`src/rtl/alu_issue_seq.sv`:
```
// ---------------------------------------------------------------------------
// alu_issue_seq
//
// Issue controller that drives the combinational datapath ALU. It accepts one
// R-type operation at a time, decodes funct into the ALU control line, holds
// the ALU inputs steady for EXEC_CYCLES cycles, captures the result and flags,
// and then offers the captured response to writeback.
//
// Parameters
//   EXEC_CYCLES  cycles the ALU inputs are held before capture (1..15)
//
// Ports
//   clk, rst_n           rising-edge clock, asynchronous active-low reset
//   req_valid/req_ready  request handshake (ready only while idle)
//   req_funct            MIPS R-type funct
//   req_shamt            shift amount
//   req_rs, req_rt       operands A and B
//   req_tag              opaque tag echoed on the response
//   alu_a, alu_b         ALU operands (held between operations)
//   alu_sham             ALU shift amount
//   alu_gin              ALU control line
//   alu_sum, alu_zout    ALU result and zero flag
//   rsp_valid/rsp_ready  response handshake
//   rsp_result           captured result
//   rsp_zero, rsp_neg    captured zero flag and alu_sum[31]
//   rsp_illegal          funct was not a supported operation
//   rsp_tag              tag of the request that produced the response
// ---------------------------------------------------------------------------
module alu_issue_seq #(
  parameter int unsigned EXEC_CYCLES = 1
) (
  input  logic        clk,
  input  logic        rst_n,
  input  logic        req_valid,
  output logic        req_ready,
  input  logic [5:0]  req_funct,
  input  logic [4:0]  req_shamt,
  input  logic [31:0] req_rs,
  input  logic [31:0] req_rt,
  input  logic [3:0]  req_tag,
  output logic [31:0] alu_a,
  output logic [31:0] alu_b,
  output logic [4:0]  alu_sham,
  output logic [2:0]  alu_gin,
  input  logic [31:0] alu_sum,
  input  logic        alu_zout,
  output logic        rsp_valid,
  input  logic        rsp_ready,
  output logic [31:0] rsp_result,
  output logic        rsp_zero,
  output logic        rsp_neg,
  output logic        rsp_illegal,
  output logic [3:0]  rsp_tag
);

  // The counter runs down from EXEC_CYCLES-1; capture happens on the cycle it
  // is already zero, which places capture exactly EXEC_CYCLES edges after the
  // accept.
  localparam logic [3:0] CNT_LOAD = 4'(EXEC_CYCLES - 1);

  typedef enum logic [1:0] {
    IDLE = 2'd0,
    EXEC = 2'd1,
    RESP = 2'd2
  } state_t;

  state_t     state_reg, state_next;
  logic [3:0] cnt_reg, cnt_next;
  logic [3:0] tag_reg;

  logic [2:0] dec_gin;
  logic       dec_legal;

  logic       load_op;
  logic       load_illegal;
  logic       capture;

  // -------------------------------------------------------------------------
  // funct -> ALU control line
  // -------------------------------------------------------------------------
  always_comb begin
    dec_gin   = 3'b000;
    dec_legal = 1'b1;
    case (req_funct)
      6'b100000: dec_gin = 3'b010;  // add
      6'b100010: dec_gin = 3'b110;  // sub
      6'b100100: dec_gin = 3'b000;  // and
      6'b100101: dec_gin = 3'b001;  // or
      6'b100110: dec_gin = 3'b011;  // xor
      6'b101010: dec_gin = 3'b111;  // slt
      6'b000010: dec_gin = 3'b100;  // srl
      default:   dec_legal = 1'b0;
    endcase
  end

  // -------------------------------------------------------------------------
  // State register and settle counter
  // -------------------------------------------------------------------------
  always_ff @(posedge clk or negedge rst_n) begin
    if (!rst_n) begin
      state_reg <= IDLE;
      cnt_reg   <= 4'd0;
    end else begin
      state_reg <= state_next;
      cnt_reg   <= cnt_next;
    end
  end

  // -------------------------------------------------------------------------
  // Next-state and control decode
  // -------------------------------------------------------------------------
  always_comb begin
    state_next   = state_reg;
    cnt_next     = cnt_reg;
    req_ready    = 1'b0;
    rsp_valid    = 1'b0;
    load_op      = 1'b0;
    load_illegal = 1'b0;
    capture      = 1'b0;
    case (state_reg)
      IDLE: begin
        req_ready = 1'b1;
        if (req_valid) begin
          if (dec_legal) begin
            load_op    = 1'b1;
            cnt_next   = CNT_LOAD;
            state_next = EXEC;
          end else begin
            // Nothing to compute: the response is formed immediately and the
            // ALU inputs keep their previous values.
            load_illegal = 1'b1;
            state_next   = RESP;
          end
        end
      end
      EXEC: begin
        if (cnt_reg != 4'd0) begin
          cnt_next = cnt_reg - 4'd1;
        end else begin
          capture    = 1'b1;
          state_next = RESP;
        end
      end
      RESP: begin
        rsp_valid = 1'b1;
        // Returning to IDLE (not straight to accept) keeps requests strictly
        // serialized: nothing is accepted on the completing cycle.
        if (rsp_ready) begin
          state_next = IDLE;
        end
      end
      default: begin
        state_next = IDLE;
      end
    endcase
  end

  // -------------------------------------------------------------------------
  // ALU input registers: only loaded on a legal accept so the ALU sees no
  // toggling between operations.
  // -------------------------------------------------------------------------
  always_ff @(posedge clk or negedge rst_n) begin
    if (!rst_n) begin
      alu_a    <= 32'd0;
      alu_b    <= 32'd0;
      alu_sham <= 5'd0;
      alu_gin  <= 3'b000;
      tag_reg  <= 4'd0;
    end else if (load_op) begin
      alu_a    <= req_rs;
      alu_b    <= req_rt;
      alu_sham <= req_shamt;
      alu_gin  <= dec_gin;
      tag_reg  <= req_tag;
    end
  end

  // -------------------------------------------------------------------------
  // Response registers: written only at capture (legal) or accept (illegal),
  // and left untouched after the response is consumed.
  // -------------------------------------------------------------------------
  always_ff @(posedge clk or negedge rst_n) begin
    if (!rst_n) begin
      rsp_result  <= 32'd0;
      rsp_zero    <= 1'b0;
      rsp_neg     <= 1'b0;
      rsp_illegal <= 1'b0;
      rsp_tag     <= 4'd0;
    end else if (capture) begin
      rsp_result  <= alu_sum;
      rsp_zero    <= alu_zout;
      rsp_neg     <= alu_sum[31];
      rsp_illegal <= 1'b0;
      rsp_tag     <= tag_reg;
    end else if (load_illegal) begin
      rsp_result  <= 32'd0;
      rsp_zero    <= 1'b0;
      rsp_neg     <= 1'b0;
      rsp_illegal <= 1'b1;
      rsp_tag     <= req_tag;
    end
  end

endmodule
```
`config.mk`:
```
export PLATFORM = ihp-sg13g2
export DESIGN_NAME = alu_issue_seq
export DESIGN_NICKNAME = d
export VERILOG_FILES = /design/src/rtl/alu_issue_seq.sv
export SDC_FILE = /design/constraint.sdc
export NUM_CORES = 1
export LEC_CHECK = 0
export BUFFER_PORTS_ARGS = -buffer_cell sg13g2_buf_4
export CAP_MARGIN = 20
export CORE_ASPECT_RATIO = 0.9
export CORE_MARGIN = 20
export CORE_UTILIZATION = 45
export DETAILED_ROUTE_END_ITERATION = 12
export GPL_TIMING_DRIVEN = 1
export MAX_ROUTING_LAYER = Metal4
export PLACE_DENSITY = 0.76
export SETUP_SLACK_MARGIN = 0.1
export SLEW_MARGIN = 10
export SYNTH_ARGS = -nofsm -noshare
export SYNTH_HDL_FRONTEND = slang
export SYNTH_SLANG_ARGS = --single-unit
export TNS_END_PERCENT = 10
```
`constraint.sdc`:
```
create_clock -name clk -period 1.3 [get_ports clk]
set_input_delay 0.065 -clock clk [delete_from_list [all_inputs] [get_ports clk]]
set_output_delay 0.065 -clock clk [all_outputs]
set_load 0.03 [all_outputs]
```
-- Yosys cells after proc, flatten, opt, wreduce, memory -nomap -nowiden
Cells that the tools add are included.
- multiplexer cells: 30
- add/sub/neg operators: 1
- multipliers: 0
- equal/unequal tests: 14
- divide/modulo/power cells: 0
- bitwise gates (word level): 0
- reduce and logical (&&, ||, !) cells: 7
- magnitude comparators: 0
- shift-type cells: 0
- operators by type and width (cell ; number):
    32-bit 2-to-1 mux ; 2
    6-bit equality test (second input constant) ; 6
    4-bit 2-to-1 mux ; 5
    3-bit case mux with 6 select lines ; 1
    1-bit 2-to-1 mux ; 16
    2-bit != test (second input constant) ; 5
    2-bit 2-to-1 mux ; 4
    4-bit case mux with 2 select lines ; 1
    7-bit OR reduction ; 1
    6-bit by 2-bit equality test with 1-bit output (second input constant) ; 1
    2-bit case mux with 3 select lines ; 1
    4-bit AND reduction ; 1
    2-bit nonzero test ; 2
    4-bit nonzero test ; 1
    4-bit by 1-bit subtractor with 4-bit output (second input constant) ; 1
    3-bit AND reduction ; 1
    2-bit by 1-bit equality test with 1-bit output (second input constant) ; 1
    2-bit equality test (second input constant) ; 1
    2-bit zero test ; 1
- output and inout bits: 113
- memories kept: 0
- latch bits: 0
- bits in read-only memories: 0
- bits in writable memories: 0
- register bits: 121
- bits of input ports: 116

-- Depth between registers and ports, before layout
Gate-level depths: netlist (run 1).
- depth after elaboration: 8
- depth in mapped cells: 7
- mapped depth without buffers: 5

-- Worst setup path before layout (run 1)
Ideal clock, no wire load.
- path kind: register to register
- start: register state_reg[0]
- end: register alu_a[0]
- stages on the path, launching flop included: 7
- setup time: 0.119 ns
- required time: 1.181 ns
- arrival time: 1.040 ns
- slack: 0.141 ns
- path through: dfrbpq_1 -> nor2_1 -> nand2_1 -> or3_1 -> buf_4 -> buf_8 -> mux2_1
- word-level cells in the longest chain between the ends: 2
- ends and longest elaborated chain (item ; RTL line ; RTL):
    start: declaration ; 67 ; state_t state_reg, state_next;
    start signal: assignment ; 104 ; state_reg <= state_next;
    2-bit zero test ; 120 ; case (state_reg)
    1-bit 2-to-1 mux ; 120 ;
    end signal: assignment ; 170 ; alu_a <= req_rs;
    end: declaration ; 41 ; output logic [31:0] alu_a,
Every way passes these cells.
A chain may end at the register's enable or synchronous reset.

-- Final worst setup path (run 1)
- start: register cnt_reg[1]
- end: register rsp_result[15]
- word-level cells in the longest chain between the ends: 4
- elaborated cells on any way between the ends: 5
- ends and longest elaborated chain (item ; RTL line ; RTL):
    start: declaration ; 68 ; logic [3:0] cnt_reg, cnt_next;
    start signal: assignment ; 105 ; cnt_reg <= cnt_next;
    4-bit nonzero test (*) ; 137 ; if (cnt_reg != 4'd0) begin
    1-bit 2-to-1 mux (*) ; 137 ;
    1-bit 2-to-1 mux (*) ; 120 ;
    32-bit 2-to-1 mux / 2-bit nonzero test (equally long branches) ; - ;
    end signal: assignment ; 190 ; rsp_result <= alu_sum;
    end: declaration ; 49 ; output logic [31:0] rsp_result,
Mark *: on every way between the ends. The rest lies on a longest branch, timed or not.

==> impl_metrics.yaml, run 1 <==
run_status:
  status: "finished with violations"
  failed_checks: "fanout limit"
synthesis:
  yosysTopAreaCell: "dfrbpq_1"
  synth_top_area_share: 0.649
  synthCells: 387
  synth_fp_nets: 503
  yosys-top-cells-area: "dfrbpq_1, mux2_1, nand2_1"
  yosysSeqAreaShare: 0.649
  yosys_warnings: 1
  yosysMostFrequentCell: "dfrbpq_1"
  syn_area_mm2: 0.00906
  synth_top_flop_cell: "dfrbpq_1"
  synth_common_cells: "dfrbpq_1, mux2_1, nand2_1"
  synth.distinct_cells: 26
  ys_ff_latch: 120
  synth_area_per_cell_um2: 23.4
die:
  die_h_um: 175
  coreArea_mm2: 0.0192
  pin_count: 229
  die_width_um: 190
  nWellTaps: 0
  die_area_mm2: 0.0331
  initial_core_util: 0.472
  num_rows: 34
worst_setup_path:
  endpoint_kind: "flip-flop"
  crit_fanout: 8
  crit_type: "reg -> reg"
  start_kind: "flip-flop"
  critical_path_arrival_ns: 1.40
  cp.required_ns: 1.52
placement:
  place.gp.congestion: 0.746
  place_inst: 650
  portBuffers: 228
  dp_hpwl_um: 18000
clock_network:
  clkTransAtPathRegs_ns: 0.02
  cts_tree: "built"
  ctsRootBufferMaster: "buf_8"
  ctsHtreeMaxLevel: 5
  numCtsBuffers: 49
  clk_latency_ns: 0.36
  clk_path_buf_depth: 3
  numClockSinks: 120
pwr:
  power_uw: 15300
  power_leakage_uw: 0.410
  power_density_mw_per_mm2: 953
  ir_worst_vdd_uv: 32500
timing:
  relSlewSlack: 0.899
  slew_viol_final: 0
  period_share: 0.908
  tns_ns: 0
  hold_violations: 0
  drv_fanout: 1
  finalCriticalPeriod_ns: 1.18
  tightest_slew_ns: 0.252
  rsz0062_at_grt: "true"
  finalSetupViolations: 0
  fmax_ghz: 0.847
  skew_ns: 0.0117
detailed_routing:
  drt-vias-per-instance: 5.64
  wl_per_cell_um: 34.2
  drt_iter0_drc: 236
  drt-pass1-iter-count: 4
  drt_drc_violations_left: 0
  metal2Wirelength_um: 16500
  wl_um: 28200
  ant_nets: 0
  wl_metal4_um: 995
  wl_metal3_um: 10700
  vias: 4649
final_layout:
  fin_nets: 935
  drive_above_1_share: 0.382
  syn2layout_area_growth_pct: 77.2
  fin_util: 0.837
  fill_cells: 576
  multi_input_area_mm2: 0.00279
  largestRegisters: "alu_a (32), alu_b (32), rsp_result (32)"
  antenna_cells: 0
  regArea_mm2: 0.00588
  layoutNonFillerInstCount: 825
global_route:
  first_global_vias: 4953
  grt_max_degree: 17
  grt_usage: 0.153
  antenna_found_initial: 0
  grt_pass1_wl_um: 40600
  grt_overflow: 0
hold_path:
  worstHoldPathType: "in -> reg"
flow_run:
  maxCapViolCount: 0
==> layer usage <==
layer	vias up	global-route usage	share of wire
Metal4	0	0.00564	0.035
Metal3	130	0.147	0.38
Metal2	2226	0.309	0.59
Metal1	2293	-	-
Metal5	-	-	0
==> layout by cell type, fill, tap and decap left out, types with 2 or more instances in the layout <==
master	Yosys	final
a21o_1	4	4
a21oi_1	5	5
a22oi_1	6	6
and2_1	4	4
buf_1	6	34
buf_16	0	16
buf_2	4	13
buf_4	1	238
buf_8	12	40
dfrbpq_1	120	119
dlygate4sd3_1	0	112
inv_1	6	14
mux2_1	75	75
nand2_1	70	69
nand2b_1	6	6
nand2b_2	2	2
nor2_1	7	6
nor2b_1	7	7
nor3_1	4	4
o21ai_1	38	38
or3_1	3	2
==> worst paths after layout <==
path                                         endpoint                    from  cells past startpoint  slack, ns
setup / recovery           rsp_result[15]$_DFFE_PN0P_  cnt_reg[1]$_DFFE_PN0P_                      7       0.12
hold / removal                 alu_gin[1]$_DFFE_PN0P_            req_funct[1]                      4       0.03
setup reg to reg           rsp_result[15]$_DFFE_PN0P_  cnt_reg[1]$_DFFE_PN0P_                      7       0.12
hold reg to reg                rsp_tag[1]$_DFFE_PN0P_  tag_reg[1]$_DFFE_PN0P_                      2       0.29
max in group asynchronous       alu_b[11]$_DFFE_PN0P_                   rst_n                      3       0.81
min in group asynchronous        alu_b[7]$_DFFE_PN0P_                   rst_n                      2       0.07
==> layout make-up <==
type                    count  share of cell area
flip-flops and latches    120               0.366
repair buffers            404               0.362
multi-input cells         238               0.173
clock buffers              49              0.0937
clock inverters             8             0.00271
inverters                   6             0.00203
==> per-stage QoR <==
| stage | instance area, um2 | setup slack, ns | hold WS, ns |
|---|---|---|---|
| floorplan | 9060 | 0.141 | 0.161 |
| global placement | 12600 | 0.0758 | 0.228 |
| detailed placement | 12600 | -0.106 | 0.228 |
| CTS | 16000 | 0.0822 | 0.00706 |
| global route | 16100 | 0.0626 | 0.0113 |
| finish | 16100 | 0.119 | 0.0267 |
==> cell families after synthesis <==
kind of cell / after synthesis / synth area share
buffers and inverters: 29 / 0.0452
xor gates and xnor gates: 1 / 0.00160
and+or+nand+nor: 107 / 0.0955
DFF: 120 / 0.649
AOI/OAI and AO/OA: 55 / 0.0590
muxes: 75 / 0.150
==> where the power goes <==
part / switching (uW) / internal, uW
sequential: 417 / 6340
combinational: 1660 / 1750
clock: 1490 / 3660
total: 3570 / 11700
==> critical path: stages, from the launching register on <==
cell and delay [ns]:
dfrbpq_1 0.21, nor2_1 0.15, nand2b_2 0.11, nor3_2 0.17, buf_8 0.13, buf_2 0.13
nand2_1 0.09, o21ai_1 0.06
==> repair_timing <==
item	4_1_cts	5_1_grt
hold buffers	112	0
gates resized for setup	5	9
hold endpoints to repair	113	0
setup endpoints to repair	22	60
setup buffers	1	5
pin swaps	1	3
(Power assumes the default switching activity.)
==> inputs of run 2 (changes only) <==
- ABC_AREA: default -> 1
- PLACE_DENSITY: 0.76 -> 0.75
==> run 2 against run 1 <==
  * The flow still finishes with violations (fanout limit)
  * Wire length down 1.2%
  * Total power up 18%
  * Global-route usage down 0.44 points
  * Critical path type unchanged
  * Largest power group unchanged
  * Combinational power up 54%
  * Largest cell class unchanged
  * Count of clock-buffer cells in the layout unchanged
  * Sequential share of layout area down 0.60 points
==> impl_metrics.yaml, run 2 <==
worst_setup_path:
  crit_buf_inv: 3
  crit_fanout: 8
  path_cells: "nor3_2 -> nand4_1 -> buf_4 -> buf_2 -> buf_1 -> o21ai_1 -> nand2_1 -> nand2_1"
  critical_path_arrival_ns: 1.35
  crit_type: "reg -> reg"
  worst_path_most_repeated_cell: "nand2_1"
  startpoint: "cnt_reg[1]$_DFFE_PN0P_"
  cpMaxStageDelayCell: "dfrbpq_1"
  start_kind: "flip-flop"
  cp.required_ns: 1.54
  regToRegStartpoint: "cnt_reg[1]$_DFFE_PN0P_"
  endpoint_kind: "flip-flop"
  slowest_delay_ns: 0.20
  crit_family: "simple AND/OR/NAND/NOR gates"
pwr:
  pwr-share-seq: 0.427
  p_comb_frac: 0.290
  p_int_uw: 13100
  power_switching_uw: 5010
  power_leakage_uw: 0.491
  ir_worst_vdd_uv: 11200
  netSwitchingFraction: 0.277
  pwr-share-clk: 0.284
  power_density_mw_per_mm2: 1110
  power_uw: 18100
global_route:
  antenna_found_initial: 0
  grt_pass1_wl_um: 41800
  grt_usage: 0.149
  first_global_vias: 5575
  grt_max_degree: 17
  grt_overflow: 0
timing:
  finalCriticalPeriod_ns: 1.11
  fmax_ghz: 0.900
  relSlewSlack: 0.901
  tns_ns: 0
  rsz0062_at_grt: "false"
  holdWs_ns: 0.0267
  hold_violations: 0
  finalSetupViolations: 0
  skew_ns: 0.00743
  tightest_slew_ns: 0.248
  period_share: 0.855
  drv_fanout: 1
  slew_viol_final: 0
final_layout:
  fill_cells: 738
  layout_commonest_cell: "buf_4"
  final_cell_mix: "buf_4, nand2_1, dfrbpq_1"
  drive_above_1_share: 0.307
  largestRegisters: "alu_a (32), alu_b (32), rsp_result (32)"
  fin_util: 0.781
  layoutNonFillerInstCount: 1004
  fin_nets: 1114
  antenna_cells: 0
  syn2layout_area_growth_pct: 69.4
clock_network:
  ctsRootBufferMaster: "buf_8"
  clk_path_buf_depth: 3
  clk_latency_ns: 0.36
  numCtsBuffers: 49
  numClockSinks: 120
  ctsHtreeMaxLevel: 5
  clkTransAtPathRegs_ns: 0.02
  cts_tree: "built"
die:
  die_h_um: 179
  num_rows: 36
  pin_count: 229
  die_width_um: 194
  die_area_mm2: 0.0347
  initial_core_util: 0.461
  nWellTaps: 0
  coreArea_mm2: 0.0209
detailed_routing:
  drt_drc_violations_left: 0
  wl_metal3_um: 11300
  ant_nets: 0
  drt_iter0_drc: 295
  wl_metal4_um: 695
  wl_per_cell_um: 27.8
  vias: 5402
  drt-pass1-iter-count: 4
  metal2Wirelength_um: 15900
  drt-vias-per-instance: 5.38
  wl_um: 27900
placement:
  place.gp.congestion: 0.741
  portBuffers: 228
  dp_hpwl_um: 18900
  place_inst: 833
synthesis:
  synthMuxAreaShare: 0
  syn_area_mm2: 0.00963
  synth_xor_area_frac: 0.00301
  yosysSeqAreaShare: 0.610
  synth_area_per_cell_um2: 17.1
  synth_top_flop_cell: "dfrbpq_1"
  synth_compound_area_frac: 0.0804
  synthCells: 565
  synth.distinct_cells: 22
  synth_common_cells: "nand2_1, dfrbpq_1, inv_1"
  yosysTopAreaCell: "dfrbpq_1"
  yosys_warnings: 1
  ys_ff_latch: 120
  synth_fp_nets: 681
  yosysMostFrequentCell: "nand2_1"
  synth_comb_area_leader: "simple AND/OR/NAND/NOR gates"
  yosys-top-cells-area: "dfrbpq_1, nand2_1, o21ai_1"
  synth_top_area_share: 0.610
  synthSimpleGateAreaFrac: 0.193
hold_path:
  hp-start: "req_valid"
  worstHoldPathType: "in -> reg"
run_status:
  failed_checks: "fanout limit"
  status: "finished with violations"
flow_run:
  maxCapViolCount: 0
==> run 2: cell count changes after synthesis, moves of 8 or more <==
cell / previous run / this run
nand2_1: 70 / 166
inv_1: 6 / 85
mux2_1: 75 / 0
nand3_1: 0 / 44
o21ai_1: 38 / 77
buf_2: 4 / 19
buf_8: 12 / 2
buf_16: 0 / 8
==> run 2: final timing paths <==
path,to,slack (ns),cells past startpoint
worst max register to register,rsp_tag[3]$_DFFE_PN0P_,0.19,8
max in group asynchronous,rsp_result[28]$_DFFE_PN0P_,0.42,4
worst min register to register,alu_a[3]$_DFFE_PN0P_,0.29,2
worst min-delay path,alu_gin[1]$_DFFE_PN0P_,0.03,5
worst max-delay path,rsp_tag[3]$_DFFE_PN0P_,0.19,8
min in group asynchronous,rsp_result[17]$_DFFE_PN0P_,0.31,2
==> run 2: kinds of logic (layout without fill, tap and decap cells) <==
family | after synthesis | after routing
AO/OA/AOI/OAI | 85 | 85
buffers and inverters | 120 | 559
XOR/XNOR | 2 | 2
flip-flops | 120 | 120
AND/OR/NAND/NOR | 238 | 238
==> run 2: area by class of cell <==
type	count	area [um2]	area share
clock inverters	8	43.5	0.00267
multi-input cells	325	2670	0.163
flip-flops and latches	120	5880	0.360
clock buffers	49	1500	0.0922
repair buffers	413	5730	0.351
inverters	89	495	0.0303
==> run 2: worst register-to-register path: stages (launching register included) <==
cell      delay, ns
dfrbpq_1       0.20
nor3_2         0.13
nand4_1        0.12
buf_4          0.13
buf_2          0.12
buf_1          0.09
o21ai_1        0.10
nand2_1        0.08
nand2_1        0.03
==> run 2: power by group through the flow <==
stage | Combinational, uW | Clock, uW | Sequential (uW)
after floorplan | 1230 | 0 | 8820
after global placement | 4800 | 0 | 7650
after detailed placement | 4890 | 0 | 7700
after CTS | 5140 | 5130 | 7680
after global routing | 5580 | 5350 | 7820
final | 5240 | 5120 | 7710
==> run 2: through the flow <==
| stage | worst slack (ns) | area [um2] |
|---|---|---|
| floorplan | 0.289 | 9630 |
| global placement | 0.112 | 12900 |
| detailed placement | 0.00406 | 12900 |
| CTS | 0.0850 | 16300 |
| global route | 0.110 | 16300 |
| finish | 0.189 | 16300 |
==> run 2: what timing repair did <==
item	in CTS	in global routing
endpoints found under the hold margin	114	0
pin swaps	0	4
hold buffers	111	0
setup buffers	0	3
gates cloned	0	0
gates resized for setup	1	9
setup endpoints to repair	14	88
==> run 2: per-layer routing <==
layer / share of wire / vias up / global-route usage
Metal5: 0 / - / -
Metal4: 0.025 / 0 / 0.00117
Metal3: 0.40 / 117 / 0.153
Metal2: 0.57 / 2554 / 0.291
Metal1: - / 2731 / -
==> inputs of run 3 (changes only) <==
- CORE_UTILIZATION: 45 -> 40
- PLACE_DENSITY: 0.75 -> 0.68
==> run 3 against run 2 <==
  * The flow still finishes with violations (fanout limit)
  * Largest cell class unchanged
  * Flip-flop and latch count stayed put
  * Maximum frequency is 3.0% lower
  * Global-route usage shrank 2.1 points
==> impl_metrics.yaml, run 3 (same netlist as run 2, synthesis figures left out) <==
run_status:
  status: "finished with violations"
  failed_checks: "fanout limit"
timing:
  finalSetupViolations: 0
  relSlewSlack: 0.903
  drv_fanout: 1
  fmax_ghz: 0.873
  tns_ns: 0
  holdWs_ns: 0.0221
  slew_viol_final: 0
  rsz0062_at_grt: "true"
  skew_ns: 0.00397
  finalCriticalPeriod_ns: 1.15
  tightest_slew_ns: 0.243
  period_share: 0.881
  hold_violations: 0
worst_setup_path:
  cp.required_ns: 1.54
  worst_path_most_repeated_cell: "buf_1"
  path_depth: 7
  path_cells: "nor3_2 -> nand4_1 -> buf_4 -> buf_1 -> buf_1 -> nand3_1 -> nand2_1"
  r2r_setup_slack_ns: 0.15
  cpMaxStageDelayCell: "dfrbpq_1"
  crit_type: "reg -> reg"
  crit_buf_inv: 3
  crit_family: "simple AND/OR/NAND/NOR gates"
  crit_end: "rsp_tag[3]$_DFFE_PN0P_"
  startpoint: "cnt_reg[1]$_DFFE_PN0P_"
  crit_fanout: 8
  regToRegStartpoint: "cnt_reg[1]$_DFFE_PN0P_"
  slowest_delay_ns: 0.20
  reg2reg_depth: 7
  start_kind: "flip-flop"
  rr_endpoint: "rsp_tag[3]$_DFFE_PN0P_"
  endpoint_kind: "flip-flop"
  critical_path_arrival_ns: 1.39
die:
  coreArea_mm2: 0.0234
  pin_count: 229
  die_area_mm2: 0.0381
  initial_core_util: 0.411
  die_width_um: 204
  nWellTaps: 0
  die_h_um: 187
  num_rows: 38
global_route:
  antenna_found_initial: 0
  grt_pass1_wl_um: 40600
  grt_usage: 0.128
  grt_overflow: 0
  first_global_vias: 5532
  grt_max_degree: 17
final_layout:
  fin_nets: 1119
  fin_util: 0.699
  final_cell_mix: "buf_4, nand2_1, dfrbpq_1"
  multi_input_area_mm2: 0.00267
  final_cell_area_mm2: 0.0164
  regArea_mm2: 0.00588
  drive_above_1_share: 0.307
  largestRegisters: "alu_a (32), alu_b (32), rsp_result (32)"
  antenna_cells: 0
  layout_commonest_cell: "buf_4"
  syn2layout_area_growth_pct: 70.0
  fill_cells: 1032
flow_run:
  maxCapViolCount: 0
placement:
  portBuffers: 228
  dp_hpwl_um: 19200
  place.gp.congestion: 0.753
  post_dp_cell_area_mm2: 0.0130
clock_network:
  clk_path_buf_depth: 3
  clk_latency_ns: 0.36
  numClockSinks: 120
  cts_tree: "built"
  clkTransAtPathRegs_ns: 0.02
  ctsHtreeMaxLevel: 5
  ctsRootBufferMaster: "buf_8"
  numCtsBuffers: 49
pwr:
  power_leakage_uw: 0.626
  power_uw: 17900
  ir_worst_vdd_uv: 17500
  power_density_mw_per_mm2: 1090
detailed_routing:
  ant_nets: 0
  vias: 5274
  drt-vias-per-instance: 5.23
  metal2Wirelength_um: 14900
  drt-pass1-iter-count: 4
  wl_per_cell_um: 26.2
  drt_drc_violations_left: 0
  wl_metal4_um: 683
  drt_iter0_drc: 276
  wl_um: 26500
  wl_metal3_um: 10900
hold_path:
  worstHoldPathType: "in -> reg"
run 3: worst reg2reg max path, stage by stage, from the launching register on:
cell and delay, ns:
dfrbpq_1 0.20, nor3_2 0.15, nand4_1 0.17, buf_4 0.14
buf_1 0.13, buf_1 0.13, nand3_1 0.06, nand2_1 0.05
run 3: where the power goes:
| part | total [uW] | switching, uW | internal [uW] |
|---|---|---|---|
| clock | 5090 | 1440 | 3660 |
| combinational | 5130 | 2830 | 2300 |
| sequential | 7710 | 601 | 7110 |
| total | 17900 | 4870 | 13100 |
run 3: layout make-up:
type                    instances  share of cell area
clock inverters                 8             0.00266
multi-input cells             325               0.163
flip-flops and latches        120               0.359
repair buffers                418               0.354
inverters                      89              0.0300
clock buffers                  49              0.0918
run 3: how the worst min path moves through the flow:
stage / start / end / slack [ns] / depth (start not counted)
floorplan: rst_n / alu_a[0]$_DFFE_PN0P_ / 0.16 / 0
finish: req_funct[3] / alu_gin[2]$_DFFE_PN0P_ / 0.02 / 5
global placement: alu_sum[4] / rsp_result[4]$_DFFE_PN0P_ / 0.23 / 3
detailed placement: alu_sum[4] / rsp_result[4]$_DFFE_PN0P_ / 0.24 / 3
global route: req_funct[1] / alu_gin[2]$_DFFE_PN0P_ / 0.02 / 5
CTS: req_funct[3] / alu_gin[2]$_DFFE_PN0P_ / 0.003 / 5
run 3: per-layer routing:
| layer | global-route usage | vias up | share of wire |
|---|---|---|---|
| Metal5 | - | - | 0 |
| Metal4 | 0.00309 | 0 | 0.026 |
| Metal3 | 0.138 | 117 | 0.41 |
| Metal2 | 0.241 | 2413 | 0.56 |
| Metal1 | - | 2744 | - |
run 3: repair_timing:
item / 4_1_cts / 5_1_grt
endpoints found under the setup margin: 0 / 32
setup buffers: 0 / 4
hold buffers: 110 / 0
endpoints found under the hold margin: 114 / 0
gates resized for setup: 0 / 10
run 3: stage by stage:
step	cells	worst slack, ns
6_report	1009	0.155
4_1_cts	1005	0.119
3_3_place_gp	838	0.125
2_1_floorplan	565	0.289
3_5_place_dp	838	0.0952
5_1_grt	1009	0.0668
